<file path="config.mk">
export PLATFORM = ihp-sg13g2
export DESIGN_NAME = mc_ctrl_flat
export DESIGN_NICKNAME = d
export VERILOG_FILES = /design/src/rtl/mc_pkg.sv /design/src/rtl/mc_ctrl_if.sv /design/src/rtl/mc_wait_cnt.sv /design/src/rtl/mc_ctrl.sv /design/src/flat_wrapper.sv
export SDC_FILE = /design/constraint.sdc
export NUM_CORES = 1
export LEC_CHECK = 0
export BUFFER_PORTS_ARGS = -buffer_cell sg13g2_buf_2
export CAP_MARGIN = 15
export CORE_AREA = 30 30 93 96
export DETAILED_ROUTE_END_ITERATION = 10
export DIE_AREA = 0 0 123 126
export GPL_TIMING_DRIVEN = 1
export SYNTH_ARGS = -nofsm -noshare
export SYNTH_HDL_FRONTEND = slang
export SYNTH_HIERARCHICAL = 1
export SYNTH_SLANG_ARGS = --single-unit
</file>
<file path="constraint.sdc">
create_clock -name clk -period 2.17 [get_ports clk]
set_clock_uncertainty 0.2 [all_clocks]
set_input_delay 0.3255 -clock clk [delete_from_list [all_inputs] [get_ports clk]]
set_output_delay 0.3255 -clock clk [all_outputs]
set_load 0.005 [all_outputs]
</file>
<file path="src/rtl/mc_pkg.sv">
// Shared constants for the multi-cycle controller and its datapath:
// opcodes, funct codes, ALU operations, FSM state encodings and mux selects.
package mc_pkg;

    // Instruction opcodes (IR[31:26])
    localparam logic [5:0] OP_RTYPE = 6'h00;
    localparam logic [5:0] OP_J     = 6'h02;
    localparam logic [5:0] OP_BEQ   = 6'h04;
    localparam logic [5:0] OP_ORI   = 6'h0D;
    localparam logic [5:0] OP_LUI   = 6'h0F;
    localparam logic [5:0] OP_LW    = 6'h23;
    localparam logic [5:0] OP_SW    = 6'h2B;

    // R-type funct codes (IR[5:0])
    localparam logic [5:0] FN_ADDU  = 6'h21;
    localparam logic [5:0] FN_SUBU  = 6'h23;

    // ALU operation select, shared with the datapath
    localparam logic [2:0] ALU_ADD  = 3'd0;
    localparam logic [2:0] ALU_SUB  = 3'd1;
    localparam logic [2:0] ALU_OR   = 3'd2;

    // FSM state encodings (visible on state_o)
    localparam logic [3:0] S_FETCH   = 4'd0;
    localparam logic [3:0] S_DECODE  = 4'd1;
    localparam logic [3:0] S_MEM_ADR = 4'd2;
    localparam logic [3:0] S_MEM_RD  = 4'd3;
    localparam logic [3:0] S_MEM_WB  = 4'd4;
    localparam logic [3:0] S_MEM_WR  = 4'd5;
    localparam logic [3:0] S_EXE_R   = 4'd6;
    localparam logic [3:0] S_R_WB    = 4'd7;
    localparam logic [3:0] S_EXE_ORI = 4'd8;
    localparam logic [3:0] S_ORI_WB  = 4'd9;
    localparam logic [3:0] S_BRANCH  = 4'd10;
    localparam logic [3:0] S_JUMP    = 4'd11;
    localparam logic [3:0] S_LUI_WB  = 4'd12;
    localparam logic [3:0] S_TRAP    = 4'd13;

    // Datapath mux selects
    localparam logic       SRCA_PC      = 1'b0;
    localparam logic       SRCA_REG     = 1'b1;
    localparam logic [1:0] SRCB_REG     = 2'd0;
    localparam logic [1:0] SRCB_FOUR    = 2'd1;
    localparam logic [1:0] SRCB_IMM     = 2'd2;
    localparam logic [1:0] SRCB_IMM_SH2 = 2'd3;
    localparam logic       EXT_ZERO     = 1'b0;
    localparam logic       EXT_SIGN     = 1'b1;
    localparam logic       DST_RT       = 1'b0;
    localparam logic       DST_RD       = 1'b1;
    localparam logic [1:0] WB_ALU       = 2'd0;
    localparam logic [1:0] WB_MDR       = 2'd1;
    localparam logic [1:0] WB_LUI       = 2'd2;
    localparam logic [1:0] PCSRC_ALU    = 2'd0;
    localparam logic [1:0] PCSRC_ALUOUT = 2'd1;
    localparam logic [1:0] PCSRC_JUMP   = 2'd2;

    // States that wait on memory and therefore run the latency counter
    function automatic logic is_mem_state(input logic [3:0] s);
        return (s == S_FETCH) || (s == S_MEM_RD) || (s == S_MEM_WR);
    endfunction

endpackage

</file>
<file path="src/rtl/mc_ctrl_if.sv">
// Controller <-> datapath bundle: IR fields and flags in, strobes and selects out.
interface mc_ctrl_if;
    logic [5:0] op;
    logic [5:0] funct;
    logic       zero;
    logic       pc_wr;
    logic       ir_wr;
    logic       reg_wr;
    logic       mem_wr;
    logic [2:0] alu_op;
    logic       alu_src_a;
    logic [1:0] alu_src_b;
    logic       ext_op;
    logic       reg_dst;
    logic [1:0] wb_sel;
    logic [1:0] pc_src;
    logic [3:0] state_o;
    logic       illegal;

    modport master (
        input  op, funct, zero,
        output pc_wr, ir_wr, reg_wr, mem_wr, alu_op, alu_src_a, alu_src_b,
               ext_op, reg_dst, wb_sel, pc_src, state_o, illegal
    );

    modport slave (
        output op, funct, zero,
        input  pc_wr, ir_wr, reg_wr, mem_wr, alu_op, alu_src_a, alu_src_b,
               ext_op, reg_dst, wb_sel, pc_src, state_o, illegal
    );
endinterface

</file>
<file path="src/rtl/mc_wait_cnt.sv">
// Memory latency counter: counts cycles spent in a memory-access state and
// flags the last one. Cleared by the controller on every state change.
module mc_wait_cnt #(
    parameter int LAT = 1
) (
    input  logic clk,
    input  logic reset,
    input  logic clr,
    input  logic en,
    output logic done
);
    logic [3:0] cnt;

    // Count up while enabled; a clear (state change) restarts from zero
    always_ff @(posedge clk or posedge reset) begin
        if (reset)
            cnt <= 4'd0;
        else if (clr)
            cnt <= 4'd0;
        else if (en)
            cnt <= cnt + 4'd1;
    end

    assign done = en && (cnt == 4'(LAT - 1));
endmodule

</file>
<file path="src/rtl/mc_ctrl.sv">
// Multi-cycle control FSM for the single-ALU CPU datapath.
// Optional feature macro: MC_CTRL_ILLEGAL_TRAP_EN (undecodable instructions
// trap instead of retiring as a NOP).
module mc_ctrl
    import mc_pkg::*;
#(
    parameter int MEM_LAT = 1
) (
    input  logic       clk,
    input  logic       reset,
    mc_ctrl_if.master  bus
);
    logic [3:0] state;
    logic [3:0] next_state;
    logic [3:0] bad_state;
    logic       wait_done;
    logic       pc_wr_raw, ir_wr_raw, reg_wr_raw, mem_wr_raw;
    logic [2:0] alu_op;
    logic       alu_src_a, ext_op, reg_dst;
    logic [1:0] alu_src_b, wb_sel, pc_src;

`ifdef MC_CTRL_ILLEGAL_TRAP_EN
    assign bad_state   = S_TRAP;
    assign bus.illegal = (state == S_TRAP);
`else
    assign bad_state   = S_FETCH;
    assign bus.illegal = 1'b0;
`endif

    mc_wait_cnt #(.LAT(MEM_LAT)) u_wait (
        .clk   (clk),
        .reset (reset),
        .clr   (next_state != state),
        .en    (is_mem_state(state)),
        .done  (wait_done)
    );

    // State register
    always_ff @(posedge clk or posedge reset) begin
        if (reset)
            state <= S_FETCH;
        else
            state <= next_state;
    end

    // Instruction sequencing; memory states hold until the counter is done
    always_comb begin
        next_state = state;
        case (state)
            S_FETCH:   if (wait_done) next_state = S_DECODE;
            S_DECODE: begin
                case (bus.op)
                    OP_LW, OP_SW: next_state = S_MEM_ADR;
                    OP_RTYPE:     next_state = (bus.funct == FN_ADDU || bus.funct == FN_SUBU)
                                               ? S_EXE_R : bad_state;
                    OP_ORI:       next_state = S_EXE_ORI;
                    OP_BEQ:       next_state = S_BRANCH;
                    OP_J:         next_state = S_JUMP;
                    OP_LUI:       next_state = S_LUI_WB;
                    default:      next_state = bad_state;
                endcase
            end
            S_MEM_ADR: next_state = (bus.op == OP_SW) ? S_MEM_WR : S_MEM_RD;
            S_MEM_RD:  if (wait_done) next_state = S_MEM_WB;
            S_MEM_WR:  if (wait_done) next_state = S_FETCH;
            S_EXE_R:   next_state = S_R_WB;
            S_EXE_ORI: next_state = S_ORI_WB;
            S_TRAP:    next_state = S_TRAP;
            default:   next_state = S_FETCH;
        endcase
    end

    // Per-state datapath controls; everything not listed stays zero
    always_comb begin
        pc_wr_raw  = 1'b0;
        ir_wr_raw  = 1'b0;
        reg_wr_raw = 1'b0;
        mem_wr_raw = 1'b0;
        alu_op     = ALU_ADD;
        alu_src_a  = SRCA_PC;
        alu_src_b  = SRCB_REG;
        ext_op     = EXT_ZERO;
        reg_dst    = DST_RT;
        wb_sel     = WB_ALU;
        pc_src     = PCSRC_ALU;
        case (state)
            S_FETCH: begin
                alu_src_b = SRCB_FOUR;
                ir_wr_raw = wait_done;
                pc_wr_raw = wait_done;
            end
            S_DECODE: begin
                alu_src_b = SRCB_IMM_SH2;
                ext_op    = EXT_SIGN;
            end
            S_MEM_ADR: begin
                alu_src_a = SRCA_REG;
                alu_src_b = SRCB_IMM;
                ext_op    = EXT_SIGN;
            end
            S_MEM_WB: begin
                reg_wr_raw = 1'b1;
                wb_sel     = WB_MDR;
            end
            S_MEM_WR:  mem_wr_raw = 1'b1;
            S_EXE_R: begin
                alu_src_a = SRCA_REG;
                alu_op    = (bus.funct == FN_SUBU) ? ALU_SUB : ALU_ADD;
            end
            S_R_WB: begin
                reg_wr_raw = 1'b1;
                reg_dst    = DST_RD;
            end
            S_EXE_ORI: begin
                alu_src_a = SRCA_REG;
                alu_src_b = SRCB_IMM;
                alu_op    = ALU_OR;
            end
            S_ORI_WB:  reg_wr_raw = 1'b1;
            S_BRANCH: begin
                alu_src_a = SRCA_REG;
                alu_op    = ALU_SUB;
                pc_src    = PCSRC_ALUOUT;
                pc_wr_raw = bus.zero;
            end
            S_JUMP: begin
                pc_src    = PCSRC_JUMP;
                pc_wr_raw = 1'b1;
            end
            S_LUI_WB: begin
                reg_wr_raw = 1'b1;
                wb_sel     = WB_LUI;
            end
            default: ;
        endcase
    end

    assign bus.pc_wr     = pc_wr_raw  & ~reset;
    assign bus.ir_wr     = ir_wr_raw  & ~reset;
    assign bus.reg_wr    = reg_wr_raw & ~reset;
    assign bus.mem_wr    = mem_wr_raw & ~reset;
    assign bus.alu_op    = alu_op;
    assign bus.alu_src_a = alu_src_a;
    assign bus.alu_src_b = alu_src_b;
    assign bus.ext_op    = ext_op;
    assign bus.reg_dst   = reg_dst;
    assign bus.wb_sel    = wb_sel;
    assign bus.pc_src    = pc_src;
    assign bus.state_o   = state;
endmodule

</file>
<file path="src/flat_wrapper.sv">
// flat-port wrapper written by rule: the top's interface ports become plain ports
module mc_ctrl_flat import mc_pkg::*;
#(
    parameter int MEM_LAT = 1
)
  (clk, reset, bus_op, bus_funct, bus_zero, bus_pc_wr, bus_ir_wr, bus_reg_wr, bus_mem_wr, bus_alu_op, bus_alu_src_a, bus_alu_src_b, bus_ext_op, bus_reg_dst, bus_wb_sel, bus_pc_src, bus_state_o, bus_illegal);
  mc_ctrl_if bus_i ();
  input  logic clk;
  input  logic reset;
  input wire logic [$bits(bus_i.op)-1:0] bus_op;
  input wire logic [$bits(bus_i.funct)-1:0] bus_funct;
  input wire logic [$bits(bus_i.zero)-1:0] bus_zero;
  output wire logic [$bits(bus_i.pc_wr)-1:0] bus_pc_wr;
  output wire logic [$bits(bus_i.ir_wr)-1:0] bus_ir_wr;
  output wire logic [$bits(bus_i.reg_wr)-1:0] bus_reg_wr;
  output wire logic [$bits(bus_i.mem_wr)-1:0] bus_mem_wr;
  output wire logic [$bits(bus_i.alu_op)-1:0] bus_alu_op;
  output wire logic [$bits(bus_i.alu_src_a)-1:0] bus_alu_src_a;
  output wire logic [$bits(bus_i.alu_src_b)-1:0] bus_alu_src_b;
  output wire logic [$bits(bus_i.ext_op)-1:0] bus_ext_op;
  output wire logic [$bits(bus_i.reg_dst)-1:0] bus_reg_dst;
  output wire logic [$bits(bus_i.wb_sel)-1:0] bus_wb_sel;
  output wire logic [$bits(bus_i.pc_src)-1:0] bus_pc_src;
  output wire logic [$bits(bus_i.state_o)-1:0] bus_state_o;
  output wire logic [$bits(bus_i.illegal)-1:0] bus_illegal;
  assign bus_i.op = bus_op;
  assign bus_i.funct = bus_funct;
  assign bus_i.zero = bus_zero;
  assign bus_pc_wr = bus_i.pc_wr;
  assign bus_ir_wr = bus_i.ir_wr;
  assign bus_reg_wr = bus_i.reg_wr;
  assign bus_mem_wr = bus_i.mem_wr;
  assign bus_alu_op = bus_i.alu_op;
  assign bus_alu_src_a = bus_i.alu_src_a;
  assign bus_alu_src_b = bus_i.alu_src_b;
  assign bus_ext_op = bus_i.ext_op;
  assign bus_reg_dst = bus_i.reg_dst;
  assign bus_wb_sel = bus_i.wb_sel;
  assign bus_pc_src = bus_i.pc_src;
  assign bus_state_o = bus_i.state_o;
  assign bus_illegal = bus_i.illegal;
  mc_ctrl #(.MEM_LAT(MEM_LAT)) u_core (.clk(clk), .reset(reset), .bus(bus_i));
endmodule
</file>
# --- Word-level counts from Yosys, hierarchy flattened ---
# Cells that the tools add are included.
classes:
  add_sub_neg: 1
  eq_ne: 22
  mux: 21
  bitwise_logic: 5
  n_reduce_logical: 13
ops:
  columns: ["op", "n"]
  rows:
  - ["$pmux 4 s8", 1]
  - ["$eq 4x4->1 const B", 6]
  - ["$eq 6x6->1 const B", 4]
  - ["$pmux 4 s6", 1]
  - ["$mux 4", 5]
  - ["$eq 4x3->1 const B", 4]
  - ["$eq 6x4->1 const B", 2]
  - ["$pmux 3 s3", 1]
  - ["$eq 4x2->1 const B", 2]
  - ["$logic_not 4->1", 2]
  - ["$pmux 2 s2", 2]
  - ["$reduce_or 4->1", 2]
  - ["$mux 1", 7]
  - ["$eq 6x2->1 const B", 1]
  - ["$eq 6x3->1 const B", 1]
  - ["$logic_not 6->1", 1]
  - ["$mux 3", 2]
  - ["$pmux 2 s3", 1]
  - ["$reduce_or 2->1", 3]
  - ["$add 4x1->4 const B", 1]
  - ["$and 1x1->1", 4]
  - ["$eq 4x1->1 const B", 1]
  - ["$ne 4x4->1", 1]
  - ["$logic_or 1x1->1", 3]
  - ["other kinds (4)", 4]
totals:
  ff_bits: 8
  wordCells: 64

# --- Longest topological paths before layout ---
# Gate-level depths: netlist (run 1).
logic_depth:
  word_depth: 8
  ltp_mapped: 10
  depth_no_buf: 9

# --- Modules after synthesis ---
# The synthesis (run 1) kept the hierarchy.
by_module_without_submodules:
  columns: ["mod", "n_inst", "cells_each", "area_per_inst_um2", "seq_area_each_um2"]
  rows:
  - ["mc_ctrl", 1, 110, 1210.1, 196.0]
  - ["mc_wait_cnt", 1, 18, 335.7, 196.0]

# --- Worst setup path after synthesis (run 1) ---
# OpenSTA, ideal clock, no wires.
synth_timing:
  path_type: "register -> output"
  startpoint: "register u_core.state[2], in the netlist u_core/bus.state_o[2]"
  endpoint: "output bus_pc_wr"
  arrival_time_ps: 1147
  path_slack_ps: 498
  stages_incl_launch_ff: 9
  n_path_buf: 2
  path_cell_list: "dfrbpq_1 buf_4 buf_2 nand3_1 a21oi_1 and2_1 nor2b_1 a21oi_1 nor3_1"
synth_between:
  elab_chain_cells: 6
  word_cells_on_any_way: 10
  classes_between: "eq/ne: 4; mux: 1; bitwise: 1; reduce/logical: 4"
synth_lines:
  columns: ["item", "line", "text"]
  rows:
  - ["start, declared", "mc_ctrl.sv:13", "logic [3:0] state;"]
  - ["start signal, assigned", "mc_ctrl.sv:43", "state <= next_state;"]
  - ["$eq 4x2->1 or $logic_not 4->1 (tied branches)", "mc_pkg.sv:59", "return (s == S_FETCH) || (s == S_MEM_RD) || (s == S_MEM_WR);"]
  - ["$logic_or 1x1->1", "mc_pkg.sv:59", null]
  - ["$logic_or 1x1->1 *", "mc_pkg.sv:59", null]
  - ["$logic_and 1x1->1 *", "mc_wait_cnt.sv:24", "assign done = en && (cnt == 4'(LAT - 1));"]
  - ["named net u_core.wait_done", "mc_ctrl.sv:16", "logic wait_done;"]
  - ["$pmux 1 s3 *", "mc_ctrl.sv:86", "case (state)"]
  - ["$and 1x1->1 *", "mc_ctrl.sv:138", "assign bus.pc_wr = pc_wr_raw & ~reset;"]
  - ["end, declared", "flat_wrapper.sv:13", "output wire logic [$bits(bus_i.pc_wr)-1:0] bus_pc_wr;"]
# Mark *: on every way through the listed nets, which the timed path passes. The rest lies on a longest branch.

# --- Worst setup path after layout (run 1) ---
layout_timing:
  startpoint: "register u_core.state[0], in the netlist u_core/bus.state_o[0]"
  endpoint: "output bus_pc_wr"
# The elaborated chain is that of the path after synthesis.

==> results of run 1 <==
## worst min-delay path by stage
stage,start,endpoint,cells after the start
2_1_floorplan,u_core/u_wait/cnt[3]$_DFFE_PP0P_,u_core/u_wait/cnt[3]$_DFFE_PP0P_,2
3_3_place_gp,u_core/u_wait/cnt[3]$_DFFE_PP0P_,u_core/u_wait/cnt[3]$_DFFE_PP0P_,2
3_5_place_dp,u_core/u_wait/cnt[3]$_DFFE_PP0P_,u_core/u_wait/cnt[3]$_DFFE_PP0P_,2
4_1_cts,u_core/u_wait/cnt[3]$_DFFE_PP0P_,u_core/u_wait/cnt[3]$_DFFE_PP0P_,2
5_1_grt,u_core/u_wait/cnt[3]$_DFFE_PP0P_,u_core/u_wait/cnt[3]$_DFFE_PP0P_,2
6_report,u_core/u_wait/cnt[3]$_DFFE_PP0P_,u_core/u_wait/cnt[3]$_DFFE_PP0P_,2
## kinds of logic (layout without fill, tap and decap cells)
kind of cell           count (synthesis)  in the layout  share of synthesized area [%]
XOR/XNOR                               5              5                           4.70
buffers and inverters                 20             54                           12.8
other                                  1              2                          0.470
flip-flops                             8              8                           25.4
AND/OR/NAND/NOR                       72             72                           42.8
AO/OA/AOI/OAI                         22             22                           13.8
## flip-flops by register name, indices dropped and copies added (netlist names)
register,cells
u_core/bus.state_o,4
u_core/u_wait/cnt,4
## final cells by class
class / count / share of cell area (%)
sequential: 8 / 21.8
inverter: 11 / 3.34
timing repair buffer: 40 / 19.5
tie: 2 / 0.809
clock buffer: 3 / 1.52
multi-input combinational: 99 / 53.0
## power groups by stage
stage / clock network (mW) / registers [mW] / logic (mW)
floorplan: 0 / 0.279 / 0.429
global placement: 0 / 0.284 / 0.545
detailed placement: 0 / 0.287 / 0.549
CTS: 0.0562 / 0.284 / 0.553
global route: 0.0634 / 0.288 / 0.622
finish: 0.0542 / 0.284 / 0.551
## what timing repair did
item	CTS	global route
setup endpoints to repair	0	1
hold buffers	0	0
gates resized for setup	0	1
## layer usage
metal | up-vias | wire [µm]
Metal2 | 393 | 2420
Metal5 | - | 0
Metal1 | 503 | -
Metal4 | 0 | 26
Metal3 | 9 | 1520
## placed cells by master, fill, tap and decap left out, drive strengths merged
cell / instances
xor2: 3
o21ai: 8
nand2: 10
a21o: 3
nor3: 11
xnor2: 2
or4: 1
nand3: 8
inv: 11
nand3b: 1
or3: 1
nand2b: 9
nor2b: 3
nand4: 2
a21oi: 9
nor4: 5
dfrbpq: 8
buf: 43
nor2: 15
or2: 4
and2: 2
a22oi: 2
tielo: 2
## worst max-delay path: stages, from the launching register on
cell	delay, ns
sg13g2_dfrbpq_1	0.20
sg13g2_buf_1	0.16
sg13g2_nand3_1	0.11
sg13g2_a21oi_1	0.20
sg13g2_and2_2	0.21
sg13g2_nor2b_1	0.17
sg13g2_a21oi_1	0.09
sg13g2_nor3_1	0.09
sg13g2_buf_2	0.10
==> results.md, run 1 <==
- The top cell type by area accounts for ~25% of the synthesized area.
- Setup repair after global routing left no endpoint under its margin.
- Subtracting the final worst setup slack from the clock period gives 2.00 ns.
- The fraction of Metal3 tracks used by global routing is 4.86%.
- After the last flow step, the layout net total stands at 180.
- The number of cells in the finished layout apart from fillers is approximately 160.
- The flow inserted 0 tap cells.
- The number of global-route vias before repair is 903.
- In this run the horizontal extent of the chip is 123 µm.
- The floorplan step defined a die boundary enclosing 15,500 µm².
- The Metal2 track demand over resource is 9.05%.
- The starting DRC count in detailed routing is 94.
- The most repeated cell in the gate-level netlist after synthesis is sg13g2_nor2_1.
- The residual overflow from global routing is 0.
- Of the total power, the share spent switching nets is a little over two fifths.
- After detailed routing, the total wire length is 3960 µm.
- The region available for standard cell placement spans about 4000 µm².
- In this run the remaining antenna-violating nets after routing total 0.
- In this run the count of I/O pins placed on the die edge is 36.
- Timing analysis after detailed placement gives a worst setup slack of 0.302 ns.
- In this run the clock root is driven by a sg13g2_buf_2.
- The net switching power is 377 µW.
- The part of the power in registers is 31.9%.
- The count of inserted antenna diode cells is 0.
- The internal power of the cells is about 510 µW.
- The max-fanout violation count was 0.
- By count the netlist is led by sg13g2_nor2_1 (15), sg13g2_inv_1 (11), sg13g2_nand2_1 (10), sg13g2_nor3_1 (10), sg13g2_a21oi_1 (9).
- The clock latency reported for the late side of the worst-skew pair is 0.15 ns.
- Setup violations remaining at the end of the flow were counted as 0.
- TritonCTS built the clock tree.
- The endpoint of the most critical setup path is bus_pc_wr.
- In this run the post-CTS setup repair buffer count came out at 0.
- The peak supply drop is 6010 µV.
- The maximum count of clock buffers along a single path is 2.
- The H-tree level count is 1.
- The portion of total power attributed to the clock network is 6.1%.
- Entering global routing, the biggest net connects 9 pins.
- Of the cells placed in the final design, the portion with a size suffix greater than 1 is 25.2%.
- The flow ran to the end, and the final reports show no timing, DRC or antenna violations.
- The critical path data required time is 1.64 ns.
- STA puts the critical path data arrival time at 1.48 ns.
- Max-cap violations in this run came to 0.
- The detailed-route via count is 905.
- For the pin with the worst max-slew slack, the measured transition is 0.216 ns.
- The prevailing post-synth register cell is sg13g2_dfrbpq_1.
- CTS saw 8 sinks.
- The congestion estimate from routability-driven global placement came to around 0.52.
- The number of filler instances in the final layout is 272.
- The setup TNS is 0 ns.
- Along the worst path, the maximum fanout reaches 7.
- Clock tree synthesis inserted a total of 3 buffers.
- The most critical setup path has its startpoint at u_core/bus.state_o[0]$_DFF_PP0_.
- Port buffering added 33 buffers.
- The number of distinct library cells after synthesis is 29.
- Dividing the detail-routed wire length by the instance count gives about 24 µm.
- The post-detailed-placement half-perimeter wirelength is about 3500 µm.
- The final core utilization is 44.8%.
- After synthesis the netlist holds a flip-flop and latch count of 8.
- Derived from the worst setup path, the maximum achievable clock frequency is 0.500 GHz.
- The biggest area contributor in the post-synthesis netlist is sg13g2_dfrbpq_1.
- In this run, the combinational gates consume 62.0% of the power.
- Hold timing on the final database bottoms out at a slack of 0.152 ns.
- The number of failing hold endpoints at the final stage was 0.
- STA classifies the critical path startpoint as a flop.
- The layer flagged by global routing as most heavily used is Metal2.
- The worst path meets setup with 0.168 ns of slack.
- Dividing the final minimum period by the clock period gives 92.2%.
- The type of the worst setup path is reg2out.
- Measured in cells, the most critical reg-to-reg path has a length of 9.
- After routing the design area is 1790 µm².
- Across every metal layer, demand over resource in global routing totals approximately 3.3%.
- During synthesis, Yosys emitted a total of 5 warnings.
- The relative area change from synthesis to final layout is 16.1%.
- The total power consumption of the routed design is 889 µW.
- The global-route wire length before repair is 5900 µm.
- STA classifies the critical path endpoint as an output pin.
- In this run the cell area measured after placement is 1770 µm².
- The startpoint identified for the worst register-to-register timing path is u_core/bus.state_o[0]$_DFF_PP0_.
- The final-report max-slew violation count is 0.
- The area of the mapped netlist is 1550 µm².
- The path class of the tightest hold or removal check is reg2reg.
- The synthesized area per cell is 12.1 µm².
- The die is approximately 130 µm tall.
- The number of antenna violations at the first check in global routing is 0.
- In this run the critical register-to-register path is captured at u_core/u_wait/cnt[0]$_DFFE_PP0P_.
- Including well taps, the total number of placed cells is 160.
- Clock-pin slew was measured on the worst setup and hold paths at 0.05 ns.
- The number of instances in the synthesized netlist is 128.
- Power spread over the standard cell area amounts to 495 nW/µm².
- The multi-input logic area is 951 µm².
- The Metal4 track utilization from global routing is 0%.
- The pre-antenna-repair detailed-routing pass consisted of 4 iterations.
- The worst pin sits at a relative slew slack of 91.4%.
- The reg-to-reg setup timing slack is 0.37 ns.
- After synthesis, the cell types taking the most area are sg13g2_dfrbpq_1 (25%), sg13g2_nor2_1 (7.0%), sg13g2_nor3_1 (5.9%).
- For this design the static power due to leakage is 142 nW.
- The via count normalized by instance count is 5.55.
- The floorplan has 17 rows.
- The sequential cells in the finished layout cover a total of 392 µm².
- In the routed design, unresolved DRC markers number 0.
- Of the synthesized area, sequential elements account for around a quarter.
- For this configuration, the core starts out at a cell density of 38.6%.
Power figures use the tool's default switching activity.
==> run 2, diff against run 1 <==
--- a/config.mk
+++ b/config.mk
@@ -5,12 +5,14 @@
 export SDC_FILE = /design/constraint.sdc
 export NUM_CORES = 1
 export LEC_CHECK = 0
+export ABC_AREA = 1
 export BUFFER_PORTS_ARGS = -buffer_cell sg13g2_buf_2
 export CAP_MARGIN = 15
 export CORE_AREA = 30 30 93 96
 export DETAILED_ROUTE_END_ITERATION = 10
 export DIE_AREA = 0 0 123 126
 export GPL_TIMING_DRIVEN = 1
+export PLACE_DENSITY = 0.67
 export SYNTH_ARGS = -nofsm -noshare
 export SYNTH_HDL_FRONTEND = slang
 export SYNTH_HIERARCHICAL = 1
==> run 2 against run 1 <==
  * Critical path depth rose by 8
  * Area after synthesis grew 5.5%
  * Largest power group unchanged
  * Combinational power decreased by 25%
  * Critical endpoint is now u_core/u_wait/cnt[3]$_DFFE_PP0P_
  * Sequential share of layout area shrank 1.7 points
  * Non-clock buffer count shrank 5
  * Count of clock-buffer cells in the layout did not move
  * Critical path type is now reg2reg
  * Via count up 12%
  * Synthesized cell count grew 20%
  * Core utilization up 4.3 points
  * Fmax increased by 1.3%
  * Hold slack got worse by 0.021 ns
  * Final cell count increased by 17%
==> results.md, run 2 <==
- The worst hold path begins at u_core/u_wait/cnt[2]$_DFFE_PP0P_.
- In the layout the commonest cells are sg13g2_buf_2 (36), sg13g2_nor2_1 (25), sg13g2_nand2_1 (21).
- The post-detailed-placement half-perimeter wirelength is 3660 µm.
- In the post-synthesis netlist, the cell with the most instances is sg13g2_nor2_1.
- The most critical setup path has its startpoint at u_core/bus.state_o[3]$_DFF_PP0_.
- The count of inserted antenna diode cells is 0.
- The max-fanout violation count was 0.
- After detailed routing, the average wire length per cell comes to 21.8 µm.
- Clock-pin slew was measured on the worst setup and hold paths at 0.05 ns.
- The placed instances occupy a cell area of 1920 µm².
- For this run the aggregate overflow at the end of global routing stands at 0.
- The number of clock sinks is 8.
- The critical path startpoint category is a flop.
- The worst-path maximum fanout is 6.
- The worst slew margin relative to its limit is 92.1%.
- The power density of the placed cells is approximately 400 nW/µm².
- The die area is 15,500 µm².
- The final-report max-slew violation count is 0.
- For the worst setup path, the data arrival time is 1.81 ns.
- The area of the mapped netlist is ~1600 µm².
- The relative area change from synthesis to final layout is 20.7%.
- The number of antenna-violating nets in the routed design is 0.
- In the routed layout, each cell is associated on average with a via count of about 5.3.
- At the worst endpoint, the required time is 2.01 ns.
- The standby leakage power is 133 nW.
- Across every metal layer, demand over resource in global routing totals 3.75%.
- The total power consumption of the routed design is 766 µW.
- The library cell used most frequently in the layout, excluding fill and tap cells, is sg13g2_buf_2.
- The max capacitance violation total is 0.
- For flop-to-flop paths, the worst setup slack is 0.19 ns.
- In this run the critical register-to-register path is captured at u_core/u_wait/cnt[3]$_DFFE_PP0P_.
- Sorting the synthesized cells by area gives the leading types as sg13g2_dfrbpq_1 (24%), sg13g2_nor2_1 (11%), sg13g2_nand2_1 (9.3%).
- CTS built an H-tree with a depth of 1.
- The path depth of the worst reg2reg path is 16.
- The synthesized area per cell is around 11 µm².
- In this run the worst hold path is classified as reg2reg.
- For the worst-skew pair, the clock arrives at the later sink with an insertion delay of 0.15 ns.
- The total area inside the core boundary comes to 4010 µm².
- The final worst hold slack is 0.131 ns.
- The worst setup path is captured at a flop.
- The Metal2 wire length is 2630 µm.
- The post-route cell area is 1970 µm².
- The synthesized design devotes to its leading area cell type 24.0% of total area.
- In this run the top signal layer used is Metal4.
- The Metal3 routed wirelength is 1470 µm.
- In this design, the stage delay of the slowest critical-path cell is 0.27 ns.
- The first global-routing pass estimated 6540 µm of wire.
- The peak supply drop is 3460 µV.
- The clock root buffer master is sg13g2_buf_2.
- The signal on the critical path passes through nor2_2 -> nand2_1 -> nand3_1 -> nand2b_1 -> nor4_1 -> inv_1 -> nand3_1 -> nand2_2 -> nor2_2 -> nand2_2 -> xnor2_1 -> nor2_1 -> nand2_1 -> inv_1 -> nand2_2 -> nor2_2.
- In this run, synthesis produced a sequential element count of 8.
- The routed design has 4150 µm of wire.
- Detailed routing inserted a total of 1,012 vias.
- The number of I/O pins is 36.
- The number of instances in the synthesized netlist is 153.
- For this floorplan the total number of well-tap instances is 0.
- The DRC violations left is 0.
- The setup-violating endpoint count in the final report is 0.
- The run finished with clean final reports.
- The family of cells with the greatest summed delay on the critical path is simple AND/OR/NAND/NOR gates.
- Yosys printed 5 warnings.
- The type of the worst setup path is reg2reg.
- The first detailed-routing pass ran for 4 iterations.
- The number of filler instances in the final layout is 271.
- The commonest cells after synthesis are sg13g2_nor2_1 (25), sg13g2_nand2_1 (21), sg13g2_inv_1 (16).
- The maximum count of clock buffers along a single path is 2.
- The initial cell density of the core is 40.7%.
- The number of failing hold endpoints at the final stage was 0.
- The portion of the clock cycle consumed by the worst path in the final layout is 91.1%.
- The number of distinct library cells after synthesis is 24.
- The startpoint identified for the worst register-to-register timing path is u_core/bus.state_o[3]$_DFF_PP0_.
- The critical path crosses 16 cells after its start point.
- The die outline width is 123 µm.
- Among all flip-flop cells after synthesis, the most frequent one is sg13g2_dfrbpq_1.
- The chip height is 126 µm.
- The maximum number of pins on one net before global-route repair is 8.
- At the end of routability-driven placement, the weighted congestion stood at 0.501.
- The slew of the pin with the lowest slew margin is roughly 0.20 ns.
- The TritonCTS clock tree is built.
- The share of synthesized area occupied by flip-flops and latches is between 20% and 30%.
- The clock buffer count from CTS is 3.
- The number of global-route vias before repair is 1,019.
- The routed design could run at a clock period as short as 1.98 ns.
- The total of buffers placed on input and output ports is 33.
- The detailed router finished its first iteration with 69 violations.
- The cell type of the slowest stage on the worst timing path is sg13g2_dfrbpq_1.
- For this design, the CTS-stage hold fixing added 0 buffers.
- The count of standard-cell rows is 17.
- The number of antenna violations at the first check in global routing is 0.
- The net count of the finished layout is 207.
- Detailed routing placed a total of 57 µm of wire on Metal4.
- The leading area contributor after synthesis is sg13g2_dfrbpq_1.
- The share of post-route cells with drive strength above 1 is 37.9%.
- The endpoint of the most critical setup path is u_core/u_wait/cnt[3]$_DFFE_PP0P_.
- For this run, the top clock speed supported by timing is 0.506 GHz.
- The count of buffering cells on the critical path with inverters included is 2.
run 2: worst reg2reg max path, stage by stage (launching register included):
cell             delay (ns)
sg13g2_dfrbpq_1        0.27
sg13g2_nor2_2          0.13
sg13g2_nand2_1         0.12
sg13g2_nand3_1         0.11
sg13g2_nand2b_1        0.07
sg13g2_nor4_1          0.13
sg13g2_inv_1           0.13
sg13g2_nand3_1         0.09
sg13g2_nand2_2         0.07
sg13g2_nor2_2          0.07
sg13g2_nand2_2         0.06
sg13g2_xnor2_1         0.09
sg13g2_nor2_1          0.06
sg13g2_nand2_1         0.11
sg13g2_inv_1           0.06
sg13g2_nand2_2         0.05
sg13g2_nor2_2          0.04
run 2: area by class of cell:
type	instances	area (µm²)	share of cell area, %
Multi-Input combinational cell	118	1050	53.5
Sequential cell	8	396	20.1
Timing Repair Buffer	35	314	15.9
Inverter	24	163	8.29
Clock buffer	3	27.2	1.38
Tie cell	2	14.5	0.737
run 2: what timing repair did:
action,in CTS,in global routing
resized for setup,0,2
setup buffers,0,2
setup endpoints to repair,0,4
endpoints found under the hold margin,0,0
run 2: power by group:
part	internal, mW	switching, mW
Combinational	0.170	0.243
Sequential	0.256	0.0360
Clock	0.0274	0.0330
Total	0.454	0.312
run 2: how the worst min path moves through the flow:
| stage | endpoint | slack [ns] | cells after the start |
|---|---|---|---|
| global placement | u_core/u_wait/cnt[2]$_DFFE_PP0P_ | 0.13 | 2 |
| CTS | u_core/u_wait/cnt[2]$_DFFE_PP0P_ | 0.13 | 2 |
| finish | u_core/u_wait/cnt[2]$_DFFE_PP0P_ | 0.13 | 2 |
| detailed placement | u_core/u_wait/cnt[2]$_DFFE_PP0P_ | 0.11 | 2 |
| floorplan | u_core/u_wait/cnt[2]$_DFFE_PP0P_ | 0.09 | 2 |
| global route | u_core/u_wait/cnt[2]$_DFFE_PP0P_ | 0.15 | 2 |
run 2: kinds of logic after synthesis:
family / count (synthesis) / share of synthesized area [%]
DFF: 8 / 24.0
other: 1 / 0.445
buffers and inverters: 26 / 10.9
and+or+nand+nor: 106 / 57.4
AOI/OAI and AO/OA: 11 / 6.34
xor gates and xnor gates: 1 / 0.890
run 2: routing by layer:
| metal | global-route usage [%] | vias up |
|---|---|---|
| Metal5 | 0 | - |
| Metal4 | 0 | 0 |
| Metal3 | 4.95 | 10 |
| Metal2 | 10.8 | 450 |
| Metal1 | - | 552 |
run 2: metrics by stage:
| stage | setup WS [ns] | utilization, % | cells | setup TNS [ns] |
|---|---|---|---|---|
| floorplan | 0.379 | - | 154 | 0 |
| global placement | 0.238 | 48.0 | 185 | 0 |
| detailed placement | 0.176 | 48.0 | 185 | 0 |
| CTS | 0.142 | 48.6 | 188 | 0 |
| global route | -0.00123 | 49.1 | 190 | -0.00123 |
| finish | 0.194 | 49.1 | 190 | 0 |
==> run 3, diff against run 2 <==
--- a/config.mk
+++ b/config.mk
@@ -13,6 +13,7 @@
 export DIE_AREA = 0 0 123 126
 export GPL_TIMING_DRIVEN = 1
 export PLACE_DENSITY = 0.67
+export SLEW_MARGIN = 20
 export SYNTH_ARGS = -nofsm -noshare
 export SYNTH_HDL_FRONTEND = slang
 export SYNTH_HIERARCHICAL = 1
==> constraint.sdc (replaced) <==
create_clock -name clk -period 2.02 [get_ports clk]
set_clock_uncertainty 0.2 [all_clocks]
set_input_delay 0.303 -clock clk [delete_from_list [all_inputs] [get_ports clk]]
set_output_delay 0.303 -clock clk [all_outputs]
set_load 0.005 [all_outputs]
==> run 3 against run 2 <==
  * Sequential power increased by 7%
  * Non-clock buffer count up 4
  * Power grew 11%
  * Largest power group unchanged
  * Core utilization up 1.3 points
  * Register-to-register slack got worse by 0.04 ns
  * Die area unchanged
  * Global-route usage hardly changed
  * Critical path type unchanged
  * Hold slack better by 0.018 ns
  * Fmax rose by 6.1%
==> results.md, run 3 (same netlist as run 2, synthesis figures left out) <==
- The run finished with clean final reports.
- The worst slew margin relative to its limit is 91.1%.
- Data arrives at the worst endpoint at 1.70 ns.
- For this block, the initial DRC count from the detailed router was between 50 and 60.
- The die area is 15,500 µm².
- In this run the tool buffered the top-level ports with 33 buffer cells.
- Row generation in the floorplan step produced 17 rows.
- Global routing consumed, on the Metal4 layer, 0% of the routing resources.
- The count of hold-fix buffers inserted at cts is 0.
- The standby leakage power is 129 nW.
- The weighted congestion at the end of routability-driven global placement is 0.500.
- Setup repair after global routing left no endpoint under its margin.
- The peak supply drop is 2910 µV.
- The number of cells in the finished layout apart from fillers is 194.
- The final route contains between 1,000 and 1,500 vias.
- The Metal2 track demand over resource is 11.0%.
- The detailed router put a total of 2690 µm of wire on Metal2.
- Power spread over the standard cell area amounts to roughly 420 nW/µm².
- The final worst hold slack is approximately 0.15 ns.
- The most congested layer reported by global routing is Metal2.
- The clock root buffer master is sg13g2_buf_2.
- The number of antenna violations at the first check in global routing was 0.
- The worst hold path belongs to the class reg2reg.
- After detailed routing, the number of vias per cell comes to around 5.3.
- Counting tap cells, the placed design contains a total of 188 instances.
- The residual overflow from global routing is 0.
- The final core utilization is 50.4%.
- The post-route cell area is 2020 µm².
- The number of antenna diodes in the final layout is 0.
- In the layout the commonest cells are sg13g2_buf_2 (36), sg13g2_nor2_1 (25), sg13g2_nand2_1 (19).
- The number of antenna-violating nets in the routed design is 0.
- The worst setup path is captured at a flop.
- The TritonCTS clock tree is built.
- OpenSTA, run right after detailed placement, puts the worst setup slack at 0.0696 ns.
- The post-detailed-placement half-perimeter wirelength is approximately 3700 µm.
- The area growth from synthesis to layout is 23.8%.
- The chip height is 126 µm.
- TritonCTS created 3 clock buffers.
- The number of failing hold endpoints at the final stage is 0.
- Along the worst path, the maximum fanout reaches 5.
- The number of detailed-route iterations in the first pass is 6.
- The clock net in this run drives a total of 8 sinks.
- The area after detailed placement is 1950 µm².
- The first global-routing pass estimated around 6500 µm of wire.
- At the worst endpoint, the required time is 1.85 ns.
- The number of well-tap cells placed is 0.
- The max-fanout violation count is 0.
- The total length of routed wires is 4260 µm.
- The average wire length per cell after detail routing is about 22 µm.
- Clock-pin slew was measured on the worst setup and hold paths at 0.05 ns.
- The post-route netlist has 39.7% of its cells at a drive strength greater than 1.
- The setup-violating endpoint count in the final report is 0.
- The longest clock path from root to sink contains 2 buffers.
- At the pin with the least slew margin, the transition time is 0.222 ns.
- At the end of the flow, the number of nets in the layout was around 210.
- The critical path is of the reg2reg type.
- The number of I/O pins is 36.
- The clock latency reported for the late side of the worst-skew pair is 0.15 ns.
- The minimum clock period is 1.86 ns.
- The setup TNS is 0 ns.
- Across the run, the number of max-cap violations was 0.
- The worst path uses 92.2% of the clock period.
- Derived from the worst setup path, the maximum achievable clock frequency is around 0.54 GHz.
- The amount of wire on Metal4 after detailed routing is 89 µm.
- CTS built an H-tree with a depth of 1.
- The DRC violations left is 0.
- For this run, the total global-route usage over all layers was measured as about 3.8%.
- Leaving out fill and tap cells, the most frequent cell in the layout is sg13g2_buf_2.
- Global routing used 4.82% of the available Metal3 tracks.
- The total power consumption of the routed design is 850 µW.
- After filler insertion, the fill cell instance count of the layout stands at 272.
- The initial utilization of the core area, before any placement, comes to slightly above 40%.
- The final-report max-slew violation count is 0.
- The die outline width is 123 µm.
- The critical path startpoint category is a flop.
- The area of the core is approximately 4000 µm².
- Detailed routing placed a total of approximately 1500 µm of wire on Metal3.
- The number of global-route vias before repair is 996.
- The maximum number of pins on one net before global-route repair is 8.
- The worst-case setup margin in the final layout is around 0.16 ns.
==> run 3: critical path, stage by stage, from the launching register on <==
cell             delay, ns
sg13g2_dfrbpq_2       0.22
sg13g2_inv_2          0.04
sg13g2_nand2_2        0.07
sg13g2_inv_2          0.07
sg13g2_nand2_1        0.07
sg13g2_nand3_1        0.09
sg13g2_nand2b_1       0.08
sg13g2_nor4_2         0.10
sg13g2_inv_1          0.12
sg13g2_nand4_1        0.09
sg13g2_nand2_1        0.07
sg13g2_nor2_2         0.06
sg13g2_nand2_2        0.05
sg13g2_xnor2_1        0.10
sg13g2_nor2_1         0.08
sg13g2_nand2_2        0.08
sg13g2_inv_1          0.05
sg13g2_nand2_2        0.05
sg13g2_nor2_2         0.04
==> run 3: timing repair <==
action,4_1_cts,5_1_grt
endpoints found under the hold margin,0,0
setup buffers,0,3
gates resized for setup,0,7
endpoints found under the setup margin,0,5
==> run 3: report_power, final <==
part / internal (mW) / total, mW / switching (mW)
clock network: 0.0293 / 0.0610 / 0.0317
logic: 0.198 / 0.478 / 0.280
registers: 0.277 / 0.311 / 0.0339
total: 0.504 / 0.850 / 0.346
==> run 3: final cells by class <==
type	instances	area, µm²	share of cell area, %
clock buffer	3	27.2	1.35
sequential	8	399	19.8
tie	2	14.5	0.719
timing repair buffer	39	343	17.0
inverter	24	163	8.09
multi-input combinational	118	1070	53.1
==> run 3: worst paths after layout <==
| check | depth (start not counted) | end | slack, ns | start |
|---|---|---|---|---|
| max | 18 | u_core/u_wait/cnt[3]$_DFFE_PP0P_ | 0.16 | u_core/bus.state_o[1]$_DFF_PP0_ |
| min | 2 | u_core/u_wait/cnt[1]$_DFFE_PP0P_ | 0.15 | u_core/u_wait/cnt[1]$_DFFE_PP0P_ |
| max reg2reg | 18 | u_core/u_wait/cnt[3]$_DFFE_PP0P_ | 0.16 | u_core/bus.state_o[1]$_DFF_PP0_ |
| min reg2reg | 2 | u_core/u_wait/cnt[1]$_DFFE_PP0P_ | 0.15 | u_core/u_wait/cnt[1]$_DFFE_PP0P_ |
| max in group asynchronous | 2 | u_core/u_wait/cnt[1]$_DFFE_PP0P_ | 1.32 | reset |
| min in group asynchronous | 2 | u_core/bus.state_o[0]$_DFF_PP0_ | 0.27 | reset |
==> run 3: metal layers <==
metal,share of wire (%),up-vias
Metal1,-,563
Metal2,63,456
Metal3,35,11
Metal4,2.1,0
Metal5,0,-
